<file path="config.mk">
export PLATFORM = asap7
export DESIGN_NAME = oled_spi_monitor_flat
export DESIGN_NICKNAME = d
export VERILOG_FILES = /design/src/rtl/oled_spi_monitor_if.sv /design/src/rtl/oled_spi_monitor.sv /design/src/flat_wrapper.sv
export SDC_FILE = /design/constraint.sdc
export NUM_CORES = 1
export LEC_CHECK = 0
export BUFFER_PORTS_ARGS = -buffer_cell BUFx4_ASAP7_75t_R
export CAP_MARGIN = 20
export CORE_ASPECT_RATIO = 0.7
export CORE_UTILIZATION = 63
export CORNER = BC
export CTS_BUF_LIST = BUFx8_ASAP7_75t_R
export CTS_CLUSTER_DIAMETER = 25
export DETAILED_ROUTE_END_ITERATION = 16
export PLACE_DENSITY = 0.79
export SYNTH_ARGS = -nofsm -noshare
export SYNTH_HDL_FRONTEND = slang
export SYNTH_SLANG_ARGS = --single-unit
</file>
<file path="constraint.sdc">
# times in ps, capacitances in fF
create_clock -name clk -period 470 [get_ports clk]
set_clock_uncertainty 15 [all_clocks]
set_input_delay 70.5 -clock clk [delete_from_list [all_inputs] [get_ports clk]]
set_output_delay 70.5 -clock clk [all_outputs]
set_load 2 [all_outputs]
</file>
<file path="src/rtl/oled_spi_monitor_if.sv">
// Bus bundle for the OLED SPI monitor: the sniffed OLED lines, the captured-byte
// stream with its valid/ready handshake, the overflow flag and the byte counters.
// master = the side that drives the OLED lines and consumes bytes; slave = the monitor.
interface oled_spi_monitor_if;
  logic        oled_sclk;
  logic        oled_sdin;
  logic        oled_dc;
  logic        oled_res;
  logic [7:0]  byte_data;
  logic        byte_dc;
  logic        byte_valid;
  logic        byte_ready;
  logic        overflow;
  logic        clear_overflow;
  logic [15:0] cmd_count;
  logic [15:0] data_count;

  modport master (
    output oled_sclk, oled_sdin, oled_dc, oled_res, byte_ready, clear_overflow,
    input  byte_data, byte_dc, byte_valid, overflow, cmd_count, data_count
  );

  modport slave (
    input  oled_sclk, oled_sdin, oled_dc, oled_res, byte_ready, clear_overflow,
    output byte_data, byte_dc, byte_valid, overflow, cmd_count, data_count
  );
endinterface

</file>
<file path="src/rtl/oled_spi_monitor.sv">
// Passive monitor of an OLED SPI link. Synchronizes the OLED lines, assembles
// MSB-first bytes on SCLK rising edges, tags each with its DC level and queues
// {dc, byte} in a first-word-fall-through FIFO with registered head outputs.
// Partial bytes are discarded on an inter-bit timeout or while the OLED is held
// in reset. Overflow is sticky; command/data byte counters saturate.
module oled_spi_monitor #(
  parameter int FIFO_DEPTH = 16,
  parameter int TIMEOUT    = 4096
) (
  input logic              clk,
  input logic              reset,
  oled_spi_monitor_if.slave bus
);

  localparam int AW = $clog2(FIFO_DEPTH);
  localparam int TW = $clog2(TIMEOUT + 1);

  localparam logic [0:0]    ST_IDLE    = 1'b0;
  localparam logic [0:0]    ST_SHIFT   = 1'b1;
  localparam logic [TW-1:0] TIMER_LAST = TW'(TIMEOUT - 1);
  localparam logic [AW:0]   CNT_FULL   = (AW + 1)'(FIFO_DEPTH);

  // synchronizer stages, bit order {res, dc, sdin, sclk}
  logic [3:0] sync1_r;
  logic [3:0] sync2_r;
  logic       sclk_prev_r;
  logic       sclk_s;
  logic       sdin_s;
  logic       dc_s;
  logic       res_s;
  logic       sclk_edge_s;

  // capture state
  logic [0:0]    state_r;
  logic [2:0]    bit_cnt_r;
  logic [6:0]    shift_r;
  logic [TW-1:0] timer_r;
  logic          push_s;
  logic [8:0]    push_word_s;

  // FIFO state
  logic [8:0]    mem [FIFO_DEPTH];
  logic [AW-1:0] wr_ptr_r;
  logic [AW-1:0] rd_ptr_r;
  logic [AW:0]   count_r;
  logic          full_s;
  logic          pop_s;
  logic          push_ok_s;
  logic          drop_s;
  logic [AW:0]   count_next_s;
  logic [AW-1:0] rd_next_s;
  logic [8:0]    head_next_s;

  // registered outputs
  logic [7:0]  byte_data_r;
  logic        byte_dc_r;
  logic        byte_valid_r;
  logic        overflow_r;
  logic [15:0] cmd_count_r;
  logic [15:0] data_count_r;

  assign sclk_s = sync2_r[0];
  assign sdin_s = sync2_r[1];
  assign dc_s   = sync2_r[2];
  assign res_s  = sync2_r[3];

  // two-flop synchronizers plus previous SCLK sample; everything idles high
  always_ff @(posedge clk or posedge reset) begin
    if (reset) begin
      sync1_r     <= 4'hF;
      sync2_r     <= 4'hF;
      sclk_prev_r <= 1'b1;
    end else begin
      sync1_r     <= {bus.oled_res, bus.oled_dc, bus.oled_sdin, bus.oled_sclk};
      sync2_r     <= sync1_r;
      sclk_prev_r <= sclk_s;
    end
  end

  // edge detect and byte-complete push; bit counter of 7 means this edge carries bit 8
  always_comb begin
    sclk_edge_s = sclk_s & ~sclk_prev_r;
    push_s      = res_s & sclk_edge_s & (bit_cnt_r == 3'd7);
    push_word_s = {dc_s, shift_r, sdin_s};
  end

  // capture FSM: shift on edges, abandon partial bytes on timeout or OLED reset
  always_ff @(posedge clk or posedge reset) begin
    if (reset) begin
      state_r   <= ST_IDLE;
      bit_cnt_r <= 3'd0;
      shift_r   <= 7'd0;
      timer_r   <= '0;
    end else if (!res_s) begin
      state_r   <= ST_IDLE;
      bit_cnt_r <= 3'd0;
      timer_r   <= '0;
    end else if (sclk_edge_s) begin
      shift_r <= {shift_r[5:0], sdin_s};
      timer_r <= '0;
      if (bit_cnt_r == 3'd7) begin
        state_r   <= ST_IDLE;
        bit_cnt_r <= 3'd0;
      end else begin
        state_r   <= ST_SHIFT;
        bit_cnt_r <= bit_cnt_r + 3'd1;
      end
    end else begin
      case (state_r)
        ST_SHIFT: begin
          if (timer_r == TIMER_LAST) begin
            state_r   <= ST_IDLE;
            bit_cnt_r <= 3'd0;
            timer_r   <= '0;
          end else begin
            timer_r <= timer_r + TW'(1);
          end
        end
        default: begin
          state_r   <= ST_IDLE;
          bit_cnt_r <= 3'd0;
          timer_r   <= '0;
        end
      endcase
    end
  end

  // FIFO next-state: a full FIFO still accepts a push when a pop frees a slot the same cycle
  always_comb begin
    full_s    = (count_r == CNT_FULL);
    pop_s     = byte_valid_r & bus.byte_ready;
    push_ok_s = push_s & (~full_s | pop_s);
    drop_s    = push_s & ~push_ok_s;
    rd_next_s = pop_s ? (rd_ptr_r + AW'(1)) : rd_ptr_r;
    case ({push_ok_s, pop_s})
      2'b10:   count_next_s = count_r + (AW + 1)'(1);
      2'b01:   count_next_s = count_r - (AW + 1)'(1);
      default: count_next_s = count_r;
    endcase
    // the incoming word becomes the head only if nothing else remains after this pop
    if (count_next_s == '0) begin
      head_next_s = {byte_dc_r, byte_data_r};
    end else if (push_ok_s && (count_r == (AW + 1)'(pop_s))) begin
      head_next_s = push_word_s;
    end else begin
      head_next_s = mem[rd_next_s];
    end
  end

  // FIFO storage; no reset needed, occupancy is tracked by count_r
  always_ff @(posedge clk) begin
    if (push_ok_s) begin
      mem[wr_ptr_r] <= push_word_s;
    end
  end

  // FIFO pointers, occupancy and registered head-of-FIFO outputs
  always_ff @(posedge clk or posedge reset) begin
    if (reset) begin
      wr_ptr_r     <= '0;
      rd_ptr_r     <= '0;
      count_r      <= '0;
      byte_valid_r <= 1'b0;
      byte_data_r  <= 8'h00;
      byte_dc_r    <= 1'b0;
    end else begin
      if (push_ok_s) begin
        wr_ptr_r <= wr_ptr_r + AW'(1);
      end
      rd_ptr_r     <= rd_next_s;
      count_r      <= count_next_s;
      byte_valid_r <= (count_next_s != '0);
      byte_dc_r    <= head_next_s[8];
      byte_data_r  <= head_next_s[7:0];
    end
  end

  // sticky overflow; a drop in the same cycle as a clear keeps the flag set
  always_ff @(posedge clk or posedge reset) begin
    if (reset) begin
      overflow_r <= 1'b0;
    end else if (drop_s) begin
      overflow_r <= 1'b1;
    end else if (bus.clear_overflow) begin
      overflow_r <= 1'b0;
    end
  end

  // saturating counters of accepted command and data bytes
  always_ff @(posedge clk or posedge reset) begin
    if (reset) begin
      cmd_count_r  <= 16'h0000;
      data_count_r <= 16'h0000;
    end else if (push_ok_s) begin
      if (push_word_s[8]) begin
        if (data_count_r != 16'hFFFF) begin
          data_count_r <= data_count_r + 16'h0001;
        end
      end else begin
        if (cmd_count_r != 16'hFFFF) begin
          cmd_count_r <= cmd_count_r + 16'h0001;
        end
      end
    end
  end

  assign bus.byte_data  = byte_data_r;
  assign bus.byte_dc    = byte_dc_r;
  assign bus.byte_valid = byte_valid_r;
  assign bus.overflow   = overflow_r;
  assign bus.cmd_count  = cmd_count_r;
  assign bus.data_count = data_count_r;

endmodule

</file>
<file path="src/flat_wrapper.sv">
// flat-port wrapper written by rule: the top's interface ports become plain ports
module oled_spi_monitor_flat 
#(
  parameter int FIFO_DEPTH = 16,
  parameter int TIMEOUT    = 4096
)
  (clk, reset, bus_oled_sclk, bus_oled_sdin, bus_oled_dc, bus_oled_res, bus_byte_ready, bus_clear_overflow, bus_byte_data, bus_byte_dc, bus_byte_valid, bus_overflow, bus_cmd_count, bus_data_count);
  oled_spi_monitor_if bus_i ();
  input logic clk;
  input logic reset;
  input wire logic [$bits(bus_i.oled_sclk)-1:0] bus_oled_sclk;
  input wire logic [$bits(bus_i.oled_sdin)-1:0] bus_oled_sdin;
  input wire logic [$bits(bus_i.oled_dc)-1:0] bus_oled_dc;
  input wire logic [$bits(bus_i.oled_res)-1:0] bus_oled_res;
  input wire logic [$bits(bus_i.byte_ready)-1:0] bus_byte_ready;
  input wire logic [$bits(bus_i.clear_overflow)-1:0] bus_clear_overflow;
  output wire logic [$bits(bus_i.byte_data)-1:0] bus_byte_data;
  output wire logic [$bits(bus_i.byte_dc)-1:0] bus_byte_dc;
  output wire logic [$bits(bus_i.byte_valid)-1:0] bus_byte_valid;
  output wire logic [$bits(bus_i.overflow)-1:0] bus_overflow;
  output wire logic [$bits(bus_i.cmd_count)-1:0] bus_cmd_count;
  output wire logic [$bits(bus_i.data_count)-1:0] bus_data_count;
  assign bus_i.oled_sclk = bus_oled_sclk;
  assign bus_i.oled_sdin = bus_oled_sdin;
  assign bus_i.oled_dc = bus_oled_dc;
  assign bus_i.oled_res = bus_oled_res;
  assign bus_i.byte_ready = bus_byte_ready;
  assign bus_i.clear_overflow = bus_clear_overflow;
  assign bus_byte_data = bus_i.byte_data;
  assign bus_byte_dc = bus_i.byte_dc;
  assign bus_byte_valid = bus_i.byte_valid;
  assign bus_overflow = bus_i.overflow;
  assign bus_cmd_count = bus_i.cmd_count;
  assign bus_data_count = bus_i.data_count;
  oled_spi_monitor #(.FIFO_DEPTH(FIFO_DEPTH), .TIMEOUT(TIMEOUT)) u_core (.clk(clk), .reset(reset), .bus(bus_i));
endmodule
</file>
==> impl.org, run 1 <==
** Status
- The run finished with clean final reports.

** Critical path
- Type of the worst setup path :: flip-flop to flip-flop
- In this design, the largest share of critical-path delay is due to simple AND/OR/NAND/NOR gates.
- R2R Path End :: u_core.bus.byte_data[2]
- The worst setup path is captured at a flip-flop.
- Standard cell with the maximum stage delay on the critical path :: AND5x2_ASAP7_75t_R
- The critical path goes through OR3x1 -> OR4x1 -> AND2x4 -> FAx1 -> INVx1 -> FAx1 -> AND3x1 -> AO21x1 -> XNOR2x1 -> AND5x2 -> AO22x2.
- The number of cells on the worst reg-to-reg path is 11.
- Critical path required time :: ~500 ps
- Among the stages of the critical path, the cell type that occurs most often is FAx1_ASAP7_75t_R.
- Top fanout value on the critical path :: 17
- In this run the critical register-to-register path is launched from u_core.bit_cnt_r[0].
- Worst setup SP type :: flip-flop
- Data on the critical path arrives at its endpoint at 415 ps.
- Total buffers and inverters traversed by the critical path :: 1
- Setup slack of the worst register-to-register path :: around 87 ps
- Peak per-stage delay on the critical path :: approximately 55 ps

** Logic synthesis
- Async set-or-reset flop fraction in the synthesized netlist :: 0.3820
- Commonest register cell after synthesis :: DFFHQNx1_ASAP7_75t_R
- Avg Synthesized Cell Area :: roughly 0.14 sq um
- Yosys warning count :: 1
- Summing every instance area after synthesis gives 162.9 sq um.
- Counting flops and latches in the post-synthesis netlist gives about 230.
- The synthesized design spends more area on one cell type than any other, namely DFFHQNx1_ASAP7_75t_R.
- The share of the Yosys chip area taken by registers is 0.4649.
- Synthesis produced a netlist whose cell count is roughly 1200.
- Ranked by instance count, the synthesized netlist is headed by 144 x DFFHQNx1_ASAP7_75t_R, 133 x INVx1_ASAP7_75t_R, 129 x AOI21x1_ASAP7_75t_R.
- Cell types with the largest area share after synthesis :: DFFHQNx1_ASAP7_75t_R 26%, DFFASRHQNx1_ASAP7_75t_R 21%, AOI21x1_ASAP7_75t_R 9.2%, AND2x2_ASAP7_75t_R 6.1%, NAND2x1_ASAP7_75t_R 6.0%
- The share of synthesized area in the top cell type comes to 0.2578.
- Synthesis instantiated 39 different standard cells from the library.
- Most frequently used cell type in the post-synthesis netlist :: DFFHQNx1_ASAP7_75t_R

** Die
- After floorplanning, the core was sized to cover between 200 and 300 sq um.
- Measured along the y axis, the die boundary spans 15.45 um.
- Standard-cell row count :: between 40 and 50
- The floorplan step defined a die boundary enclosing between 300 and 400 sq um.
- Effective utilization at floorplan :: 0.6423
- In this run the count of I/O pins placed on the die edge is between 50 and 60.
- In this run the horizontal extent of the chip is 21.22 um.

** STA
- Setup violations remaining at the end of the flow were counted as 0.
- Number of max-slew violations in the final report :: 0
- The number of hold violations in the final report is 0.
- Rel. slew slack :: 0.2967
- Setup repair after global routing left no endpoint under its margin.
- For the pin with the worst max-slew slack, the measured transition is around 230 ps.
- In the final timing run, aggregate negative setup slack is 0 ps.
- The routed design could run at a clock period as short as about 380 ps.
- Fmax :: around 2.6 GHz
- Tcrit/Tclk final :: 0.8150

** Clock network
- Clock tree from TritonCTS :: done
- H-tree level count :: 1
- Quantity of gates resized following cts :: 0
- Clock Sink Count :: 233
- Once the clock tree was built, the setup fixing pass inserted 0 buffers.
- After clock tree synthesis, the clock-pin slew on the worst setup and hold paths is between 10 and 15 ps.
- Clock Root Buffer :: BUFx8_ASAP7_75t_R
- Hold repair after CTS inserted 4 buffers.
- Clock latency on the worst-skew pair, taken at its later pin, is around 63 ps.
- Max Root-Sink Buffers :: 3
- TritonCTS Buffers :: 25

** Power
- For this design the ratio of total power to cell area is approximately 13000 nW/um^2.
- Pleak :: ~110 nW
- IR analysis of the VDD net gives a maximum drop of ~4.4 mV.
- Power comes to about 0.0022 W.

** Route
- Vias per std cell :: approximately 7.7
- First drt pass iteration count :: 6
- After detailed routing, the average wire length per cell comes to roughly 2.4 um.
- The routed design uses between 400 and 500 um of M4 wire.
- For this block, wires on M2 add up to 1348 um.
- Overall via count from detail_route :: approximately 11000
- The count of nets left with antenna violations once routing finished came out at 0.
- For this block, the initial DRC count from the detailed router was 353.
- Detailed routing placed a total of about 1400 um of wire on M3.
- The routed design has ~3300 um of wire.
- Drt drc :: 0

** Finish
- Non-filler cells, final :: between 1000 and 1500
- Ant. Diodes :: 0
- Compared with the post-synthesis result, the final layout area differs by 8.172%.
- Of the cells placed in the final design, the portion with a size suffix greater than 1 is 0.3086.
- Final layout net count :: 1272

** GRT
- Global routing usage summed across all routing layers :: 0.1185
- The number of global-route vias before repair came to between 9000 and 10000.
- Entering global routing, the biggest net connects 79 pins.
- Wire length of the first global-routing pass :: 5037 um
- Global route total overflow :: 0

** Flow run
- MaxCap Viol Count :: 0

** Hold path
- The worst hold path passes through 2 cells.
- The tightest min-delay check is of the input pin to flip-flop type.
- The worst hold path terminates at u_core.bus.overflow.
- Worst hold start :: bus_clear_overflow

** Placement
- Detailed placement finished with a half-perimeter wire length of 2321 um.
- Placed Cells :: about 1300
- Buffers placed on the I/O ports in this run total 50.
- Gp weighted congestion :: 0.5969
## sequential cells by signal, summed over array words and instances (netlist names), 3 cells and up
signal                 flops
u_core.count_r             5
u_core.mem               144
u_core.shift_r             7
u_core.timer_r            13
u_core.bus.byte_data       8
u_core.rd_ptr_r            4
u_core.bus.cmd_count      16
u_core.bus.data_count     16
u_core.sync1_r             4
u_core.sync2_r             4
u_core.wr_ptr_r            4
u_core.bit_cnt_r           3
## final cells by class
cell class	count	area (sq um)
Timing Repair Buffer	58	5.861
Clock buffer	30	5.249
Inverter	141	6.328
Fill cell	1290	77.42
Multi-Input combinational cell	714	75.55
Sequential cell	233	75.73
Tie cell	89	3.893
Clock inverter	15	0.7290
Tap cell	98	2.858
## kinds of logic (layout without fill, tap and decap cells)
group                      count (synthesis)  in the layout  synth area share
AOI/OAI and AO/OA                        303            303            0.2182
xor gates and xnor gates                  37             37           0.03679
adders and majority gates                  2              2          0.002506
buffers and inverters                    211            244           0.07098
DFF                                      233            233            0.4649
other                                      1             89         0.0002685
and+or+nand+nor                          372            372            0.2063
## layout by cell type, fill, tap and decap left out, types with 3 or more instances in the layout
cell,Yosys,final
AO21x1_ASAP7_75t_R,20,20
BUFx2_ASAP7_75t_R,65,4
INVx2_ASAP7_75t_R,7,11
XNOR2x2_ASAP7_75t_R,32,32
OA21x2_ASAP7_75t_R,44,44
OR4x1_ASAP7_75t_R,13,13
AND2x2_ASAP7_75t_R,113,113
DFFHQNx1_ASAP7_75t_R,144,144
OA33x2_ASAP7_75t_R,15,15
OR2x2_ASAP7_75t_R,10,10
TIEHIx1_ASAP7_75t_R,1,89
DFFASRHQNx1_ASAP7_75t_R,89,89
OA211x2_ASAP7_75t_R,63,63
AO22x2_ASAP7_75t_R,8,8
BUFx8_ASAP7_75t_R,0,30
AND3x1_ASAP7_75t_R,62,62
AOI211x1_ASAP7_75t_R,12,12
NOR2x1_ASAP7_75t_R,12,12
INVx1_ASAP7_75t_R,133,143
XNOR2x1_ASAP7_75t_R,4,4
AOI21x1_ASAP7_75t_R,129,129
NAND2x1_ASAP7_75t_R,111,111
OR5x1_ASAP7_75t_R,3,3
OR3x1_ASAP7_75t_R,37,37
OAI21x1_ASAP7_75t_R,10,10
BUFx4_ASAP7_75t_R,1,50
## worst max path at each step
stage,startpoint,end,slack [ps],cells after the start
global route,u_core.bit_cnt_r[0],u_core.bus.byte_data[2],79,11
detailed placement,u_core.bit_cnt_r[0],u_core.bus.byte_dc,94,12
CTS,u_core.bit_cnt_r[0],u_core.bus.byte_dc,91,12
finish,u_core.bit_cnt_r[0],u_core.bus.byte_data[2],87,11
global placement,u_core.bit_cnt_r[0],u_core.bus.byte_dc,98,12
floorplan,u_core.bit_cnt_r[0],u_core.bus.byte_data[0],117,12
## per-stage QoR
step | instance area [sq um] | worst slack (ps) | utilization | hold WS [ps]
2_1_floorplan | 166.7 | 116.8 | - | 15.83
4_1_cts | 176.2 | 90.56 | 0.6947 | 1.661
6_report | 176.2 | 86.95 | 0.6947 | 2.733
5_1_grt | 176.2 | 79.21 | 0.6947 | 0.5726
3_3_place_gp | 169.9 | 98.44 | 0.6700 | 16.34
3_5_place_dp | 169.9 | 93.76 | 0.6700 | 16.45
## layer usage
metal | GRT usage | vias to the layer above | part of all wire
M4 | 0.03408 | 77 | 0.13
M1 | - | 3969 | -
M7 | 0 | - | 0
M3 | 0.2090 | 743 | 0.43
M2 | 0.3262 | 5871 | 0.41
M5 | 0.01556 | 0 | 0.021
M6 | 0 | 0 | 0
## worst register-to-register path: cells and delay by family (launching register included)
kind / cells / stage delay [ps]
flip-flops: 1 / 55
XOR/XNOR: 1 / 18
adder cells (fa/ha/maj): 2 / 43
buffers and inverters: 1 / 16
AND/OR/NAND/NOR: 5 / 165
AO/OA/AOI/OAI: 2 / 56
## where the power goes
part / leakage [nW] / switching [W] / internal (W) / total [W]
clock network: 4.89 / 0.000263 / 0.000295 / 0.000558
logic: 75.6 / 0.000437 / 0.000423 / 0.000860
registers: 27.8 / 0.0000707 / 0.000736 / 0.000807
Power figures use the tool's default switching activity.
==> run 2, diff against run 1 <==
==> constraint.sdc (replaced) <==
# times in ps, capacitances in fF
create_clock -name clk -period 400 [get_ports clk]
set_clock_uncertainty 15 [all_clocks]
set_input_delay 60 -clock clk [delete_from_list [all_inputs] [get_ports clk]]
set_output_delay 60 -clock clk [all_outputs]
set_load 2 [all_outputs]
==> run 2 against run 1 <==
Compared with the run above:
- power increased by 20%
- largest cell class unchanged
- sequential cell count did not move
- cell area is 0.77% higher
- die area unchanged
- first-iteration DRC count is 10% lower
- sequential power is 17% higher
- count of clock-buffer cells in the layout rose by 3
==> impl.org, run 2 (same netlist as run 1, synthesis figures left out) <==
** GRT
- Global route total overflow :: 0 (unchanged)
- The global-route wire length before repair is 4905 um (-2.6%).
- Largest net degree at the start of global routing :: 79 (unchanged)
- Vias in the first global route :: 9372 (+1.2%)
- Global routing usage summed across all routing layers :: 0.1143 (-0.004174)

** Route
- First drt pass iteration count :: 4 (-2)
- The post-route DRC violation count was 0 (unchanged).
- The number of DRC markers after the initial detailed-route iteration was 317 (-10%).
- The per-cell routed wire length came to 2.261 um (-4.8%).
- Final Routed Wirelength :: 3141 um (-4.0%)
- Antenna viol nets, final :: 0 (unchanged)
- Vias per std cell :: 7.716 (-0.26%)
- Overall via count from detail_route :: 10720 (+0.53%)

** STA
- Setup tns final :: 0 ps (unchanged)
- Number of max-slew violations in the final report :: 0 (unchanged)
- Rel. slew slack :: 0.4627 (+0.1660)
- The post-layout worst setup margin was 26.03 ps (-60.92 ps).
- Setup repair after global routing left no endpoint under its margin.
- The worst slack on hold paths is 3.202 ps (+0.4693 ps).
- The share of the clock period used by the worst path is 0.9349 (+0.1199).
- The total of endpoints with negative setup slack in the final report was 0 (unchanged).
- The number of hold violations in the final report came to 0 (unchanged).
- Fmax :: 2.674 GHz (+2.4%)
- The post-layout minimum cycle time is 374.0 ps (-9.083 ps).
- The pin slew with the least headroom to its limit was 171.9 ps (-53.12 ps).

** Finish
- The area growth from synthesis to layout is 9.004%.
- Ant. Diodes :: 0 (unchanged)
- Proportion of layout cells with a drive suffix above 1 :: 0.3153 (+0.006666)
- The number of nets in the layout was 1283 (+0.86%).
- Most used cells in the layout excluding fill and tap cells :: 144 x DFFHQNx1_ASAP7_75t_R, 142 x INVx1_ASAP7_75t_R, 129 x AOI21x1_ASAP7_75t_R
- Count of filler cells inserted in the layout :: 1290 (unchanged)
- Non-filler cells, final :: 1389 (+0.80%)
- More flip-flops sit in one register than any other, and that register is u_core.mem.
- Leaving out fill and tap cells, the most frequent cell in the layout is DFFHQNx1_ASAP7_75t_R.
- Max FFs per register :: 144 (unchanged)

** Clock network
- The buffers inserted during post-CTS setup optimization was 0 (unchanged).
- The clock tree buffer depth came to 3 (unchanged).
- Clock Root Buffer :: BUFx8_ASAP7_75t_R
- Latest clock arrival within the worst-skew pair :: 62 ps (about the same)
- The clock slew seen by the registers of the worst setup and hold paths is 13 ps (about the same).
- Clock Sink Count :: 233 (unchanged)
- The level count of the clock H-tree is 1 (unchanged).
- TritonCTS built the clock tree.
- The number of buffers added by the clock tree synthesis step was 25 (unchanged).

** Critical path
- Cells traversed along the worst timing path :: OR3x1 -> OR4x1 -> AND2x4 -> FAx1 -> INVx1 -> FAx1 -> AND3x1 -> AO21x1 -> XNOR2x1 -> AND5x2 -> AO21x1 -> OA22x2
- Crit path to :: u_core.bus.byte_dc
- Launch point of the worst path :: u_core.bit_cnt_r[1]
- Top fanout value on the critical path :: 17 (unchanged)
- The number of buffers and inverters on the critical path is 1 (unchanged).
- Worst reg2reg path startpoint :: u_core.bit_cnt_r[1]
- CP endpoint kind :: flip-flop
- Standard cell with the maximum stage delay on the critical path :: AND5x2_ASAP7_75t_R
- The largest incremental delay on the critical path came to 56 ps (about the same).
- Critical path required time :: 433 ps (-69 ps)
- Depth of the worst register-to-register path :: 12 (+1)
- The worst setup path is launched from a flip-flop.
- WP depth :: 12 (+1)
- The setup path with the least slack is of type flip-flop to flip-flop.
- CP top delay family :: simple AND/OR/NAND/NOR gates
- The slack of the worst reg-to-reg path was 26 ps (-61 ps).
- R2R Path End :: u_core.bus.byte_dc
- The arrival time reported for the critical path endpoint came to 407 ps (-8 ps).

** Flow run
- MaxCap Viol Count :: 0 (unchanged)

** Hold path
- The path class of the tightest hold or removal check is input pin to flip-flop.

** Power
- The cell area power density was 15050 nW/um^2 (+19%).
- The peak supply drop was 7.810 mV (+78%).
- The leakage power is 109.6 nW (+1.1%).

** Die
- Effective utilization at floorplan :: 0.6423 (unchanged)
- Standard-cell row count :: 49 (unchanged)
- IO Pins :: 51 (unchanged)
- The area of the core region came to 253.6 sq um (unchanged).
- Die width :: 21.22 um (unchanged)
- Die Y :: 15.45 um (unchanged)
- The die area came to 327.9 sq um (unchanged).

** Placement
- The number of input and output port buffers inserted is 50 (unchanged).
- The half-perimeter wire length after placement is 2209 um (-4.8%).
- Gp weighted congestion :: 0.5843 (-2.1%)
- The worst slack at placement is 31.03 ps (-62.72 ps).
- The number of placed cells counting well taps was 1335 (+0.45%).

** Status
- The run finished with clean final reports.
## run 2: layout make-up
| type | count | area (sq um) | share of cell area |
|---|---|---|---|
| inverters | 141 | 6.328 | 0.03564 |
| clock buffers | 33 | 5.774 | 0.03252 |
| well taps | 98 | 2.858 | 0.01609 |
| repair buffers | 69 | 6.867 | 0.03868 |
| multi-input cells | 714 | 75.55 | 0.4255 |
| tie cells | 89 | 3.893 | 0.02192 |
| flip-flops and latches | 233 | 75.73 | 0.4265 |
| clock inverters | 12 | 0.5540 | 0.003120 |
## run 2: how the worst min path moves through the flow
stage	endpoint	slack (ps)	start	depth (start not counted)
2_1_floorplan	u_core.sync2_r[0]	16	u_core.sync1_r[0]	1
3_3_place_gp	u_core.sync2_r[1]	16	u_core.sync1_r[1]	1
3_5_place_dp	u_core.sync2_r[1]	17	u_core.sync1_r[1]	1
4_1_cts	u_core.bus.overflow	2	bus_clear_overflow	3
5_1_grt	u_core.bus.overflow	2	bus_clear_overflow	3
6_report	u_core.bus.overflow	3	bus_clear_overflow	3
## run 2: timing repair
item                                    in CTS  in global routing
hold endpoints to repair                     5                  0
hold buffers                                 9                  0
gates resized for setup                      0                  0
endpoints found under the setup margin       0                  0
## run 2: stage by stage
step | instance area [sq um] | power [W] | util
after floorplan | 166.7 | 0.001850 | -
after global placement | 170.6 | 0.001993 | 0.6726
after detailed placement | 170.6 | 0.001996 | 0.6726
after CTS | 177.6 | 0.002661 | 0.7001
after global routing | 177.6 | 0.002736 | 0.7001
final | 177.6 | 0.002673 | 0.7001
## run 2: worst reg2reg max path, stage by stage (launching register included)
cell	delay [ps]
DFFASRHQNx1_ASAP7_75t_R	52
OR3x1_ASAP7_75t_R	28
OR4x1_ASAP7_75t_R	35
AND2x4_ASAP7_75t_R	24
FAx1_ASAP7_75t_R	22
INVx1_ASAP7_75t_R	16
FAx1_ASAP7_75t_R	23
AND3x1_ASAP7_75t_R	22
AO21x1_ASAP7_75t_R	15
XNOR2x1_ASAP7_75t_R	19
AND5x2_ASAP7_75t_R	56
AO21x1_ASAP7_75t_R	20
OA22x2_ASAP7_75t_R	16
## run 2: routing by layer
layer | wire length [um] | vias to the layer above | global-route usage
M3 | 1383 | 765 | 0.2029
M6 | 2 | 0 | 0
M1 | - | 3990 | -
M5 | 66 | 2 | 0.01680
M7 | 0 | - | 0
M2 | 1235 | 5882 | 0.3108
M4 | 453 | 78 | 0.03360
## run 2: report_power, final
| group | internal (W) | switching, W |
|---|---|---|
| Sequential | 0.000865 | 0.0000821 |
| Clock | 0.000377 | 0.000307 |
| Combinational | 0.000505 | 0.000536 |
| Total | 0.00175 | 0.000925 |
==> run 3, diff against run 2 <==
--- a/config.mk
+++ b/config.mk
@@ -5,7 +5,7 @@
 export SDC_FILE = /design/constraint.sdc
 export NUM_CORES = 1
 export LEC_CHECK = 0
-export BUFFER_PORTS_ARGS = -buffer_cell BUFx4_ASAP7_75t_R
+export BUFFER_PORTS_ARGS = -buffer_cell BUFx2_ASAP7_75t_R
 export CAP_MARGIN = 20
 export CORE_ASPECT_RATIO = 0.7
 export CORE_UTILIZATION = 63
==> run 3 against run 2 <==
Compared with the run above:
- setup slack lost 2.0 ps
- count of clock-buffer cells in the layout decreased by 2
- register-to-register slack got worse by 2 ps
- critical path depth is 1 lower
- combinational power hardly changed
- sequential power barely moved
- non-clock buffer count rose by 1
- sequential share of layout area is 0.42 points higher
- cell area down 0.98%
- sequential cell count did not move
- wire length up 0.35%
- clock power fell by 3.5%
==> impl.org, run 3 (same netlist as run 1, synthesis figures left out) <==
** Critical path
- Critical path required time :: 432 ps (about the same)
- In this run the worst setup path begins at u_core.bit_cnt_r[1].
- Worst reg2reg path startpoint :: u_core.bit_cnt_r[1]
- The arrival time reported for the critical path endpoint was 408 ps (+2 ps).
- The largest individual stage delay along the critical path comes from the cell AND5x2_ASAP7_75t_R.
- CP endpoint kind :: flip-flop
- STA classifies the critical path startpoint as a flip-flop.
- Cells traversed along the worst timing path :: OR3x1 -> OR4x1 -> AND2x4 -> FAx1 -> INVx1 -> FAx1 -> AND3x1 -> AO21x1 -> XNOR2x1 -> AND5x2 -> AO22x2
- Top fanout value on the critical path :: 17 (unchanged)
- Among the stages of the critical path, the cell type that occurs most often is FAx1_ASAP7_75t_R.
- The largest incremental delay on the critical path came to 55 ps (about the same).
- The critical path is of the flip-flop to flip-flop type.

** Die
- Standard-cell row count :: 49 (unchanged)
- The effective utilization at floorplan is 0.6423 (unchanged).
- Die Y :: 15.45 um (unchanged)
- IO Pins :: 51 (unchanged)
- The area of the core region came to 253.6 sq um (unchanged).
- Die width :: 21.22 um (unchanged)
- Die outline area :: 327.9 sq um (unchanged)

** STA
- The worst slew margin relative to its limit is 0.3882 (-0.07451).
- The total of endpoints with negative setup slack in the final report came to 0 (unchanged).
- Setup tns final :: 0 ps (unchanged)
- The pin slew with the least headroom to its limit is 195.8 ps (+23.84 ps).
- Worst setup slack after layout :: 24.03 ps (-1.997 ps)
- The maximum achievable frequency is 2.660 GHz (-0.53%).
- Final Hold Viols :: 0 (unchanged)
- The worst slack on hold paths is 4.184 ps (+0.9815 ps).
- The share of the clock period used by the worst path was 0.9399 (+0.004991).
- The post-layout minimum cycle time is 376.0 ps (+1.997 ps).
- Number of max-slew violations in the final report :: 0 (unchanged)
- Setup repair after global routing left no endpoint under its margin.

** Finish
- Sequential Area :: 75.73 sq um (unchanged)
- The share of post-route cells with drive strength above 1 is 0.3158 (+0.0005300).
- The area of the multi-input gates was 75.55 sq um (unchanged).
- The total inserted antenna cells was 0 (unchanged).
- In the layout the commonest cells are 144 x DFFHQNx1_ASAP7_75t_R, 142 x INVx1_ASAP7_75t_R, 129 x AOI21x1_ASAP7_75t_R.
- The final core utilization was 0.6932 (-0.006841).
- Count of filler cells inserted in the layout :: 1280 (-0.78%)
- The number of nets in the layout came to 1284 (+0.078%).
- The library cell used most frequently in the layout, excluding fill and tap cells, is DFFHQNx1_ASAP7_75t_R.
- Area Growth Syn to Fin :: 7.939%
- Max FFs per register :: 144 (unchanged)
- The register with the most flip-flops in the final layout is u_core.mem.
- Non-filler cells, final :: 1390 (+0.072%)

** Clock network
- Clock Root Buffer :: BUFx8_ASAP7_75t_R
- Clock transition at the registers of the reported paths :: 13 ps (about the same)
- Quantity of gates resized following cts :: 0 (unchanged)
- The clock tree buffer depth is 3 (unchanged).
- TritonCTS built the clock tree.
- H-tree level count :: 1 (unchanged)
- The clock net sink count is 233 (unchanged).
- The clock latency on the worst-skew pair is 63 ps (about the same).
- The number of buffers added by the clock tree synthesis step came to 25 (unchanged).

** Route
- The post-route M2 wirelength came to 1264 um (+2.3%).
- Final Routed Wirelength :: 3152 um (+0.35%)
- The number of iterations in the first detailed-routing pass is 6 (+2).
- Antenna viol nets, final :: 0 (unchanged)
- Wire per inst :: 2.268 um (+0.28%)
- The post-route DRC violation count was 0 (unchanged).
- Wire length on M3 :: 1396 um (+0.94%)
- M4 WL :: 435 um (-4.0%)
- The via density per instance came to 7.719 (about the same).
- The detailed-route via count was 10730 (+0.12%).
- Violation count after the first detailed-route iteration :: 344 (+8.5%)

** Hold path
- The startpoint identified for the worst hold timing path is bus_oled_sdin.
- The tightest min-delay check is of the input pin to flip-flop type.

** Placement
- The worst slack at placement came to 28.48 ps (-2.552 ps).
- Placed Cells :: 1335 (unchanged)
- Gp weighted congestion :: 0.5734 (-1.9%)
- DP HPWL :: 2196 um (-0.58%)
- The number of input and output port buffers inserted was 50 (unchanged).

** GRT
- The leftover overflow at the end of global routing was 0 (unchanged).
- Wire length of the first global-routing pass :: 4970 um (+1.3%)
- The overall track demand over capacity in global routing came to 0.1159 (+0.001530).
- The number of global-route vias before repair was 9433 (+0.65%).
- The largest net degree at the start of global routing is 79 (unchanged).

** Power
- The peak supply drop is 7.744 mV (-0.85%).
- The clock share of power is 0.250 (-0.006).
- Net switching fraction of the power :: 0.3500 (+0.004006)
- Portion of total power attributed to combinational logic :: 0.391 (+0.002)
- Pwr/cell area :: 15030 nW/um^2 (-0.16%)
- Pleak :: 106.8 nW (-2.6%)
- The net switching power of the design is 0.0009250 W (about the same).
- The internal power of the cells was 0.001718 W (-1.7%).
- The sequential fraction of design power is 0.359 (+0.005).

** Status
- The run finished with clean final reports.

** Flow run
- The max-cap violation count was 0 (unchanged).
==> run 3: cell count changes in the layout (fill, tap and decap cells not counted), sizes merged <==
cell and delta:
BUF -1, INV +2
==> run 3: per-layer routing <==
metal / vias up / track usage / part of all wire
M6: 0 / 0 / 0
M4: 72 / 0.03019 / 0.14
M3: 691 / 0.2082 / 0.44
M7: - / 0 / 0
M5: 0 / 0.01359 / 0.017
M2: 5974 / 0.3191 / 0.40
M1: 3993 / - / -
==> run 3: power groups by stage <==
| stage | Combinational (W) | Sequential (W) | Clock (W) |
|---|---|---|---|
| after floorplan | 0.000932 | 0.000918 | 0 |
| after global placement | 0.00102 | 0.000972 | 0 |
| after detailed placement | 0.00102 | 0.000973 | 0 |
| after CTS | 0.00102 | 0.000948 | 0.000665 |
| after global routing | 0.00107 | 0.000953 | 0.000693 |
| final | 0.00103 | 0.000948 | 0.000661 |
==> run 3: timing repair <==
action | 4_1_cts | 5_1_grt
endpoints found under the hold margin | 5 | 0
setup buffers | 0 | 0
hold buffers | 10 | 0
==> run 3: critical path, delay by kind of cell (launching register included) <==
| kind | cells | cell delay, ps |
|---|---|---|
| DFF | 1 | 53 |
| AOI/OAI and AO/OA | 2 | 44 |
| adders and majority gates | 2 | 43 |
| xor gates and xnor gates | 1 | 18 |
| and+or+nand+nor | 5 | 163 |
| buffers and inverters | 1 | 16 |
==> run 3: cell type report <==
class                      instances  share of cell area
timing repair buffer              70             0.03052
clock inverter                    14            0.003815
tie                               89             0.02214
inverter                         141             0.03599
clock buffer                      31             0.03085
sequential                       233              0.4307
tap                               98             0.01625
multi-input combinational        714              0.4297
==> run 3: path summary, 6_finish.rpt <==
check,to,slack (ps),cells after the start
max,u_core.bus.byte_data[1],24,11
min,u_core.sync1_r[1],4,3
max reg2reg,u_core.bus.byte_data[1],24,11
min reg2reg,u_core.sync2_r[2],15,1
max in group asynchronous,u_core.wr_ptr_r[1],265,3
min in group asynchronous,u_core.bus.cmd_count[3],20,2
==> run 3: stage by stage <==
step | power [W] | area [sq um]
2_1_floorplan | 0.001850 | 166.7
3_3_place_gp | 0.001988 | 169.0
3_5_place_dp | 0.001990 | 169.0
4_1_cts | 0.002638 | 175.8
5_1_grt | 0.002716 | 175.8
6_report | 0.002643 | 175.8
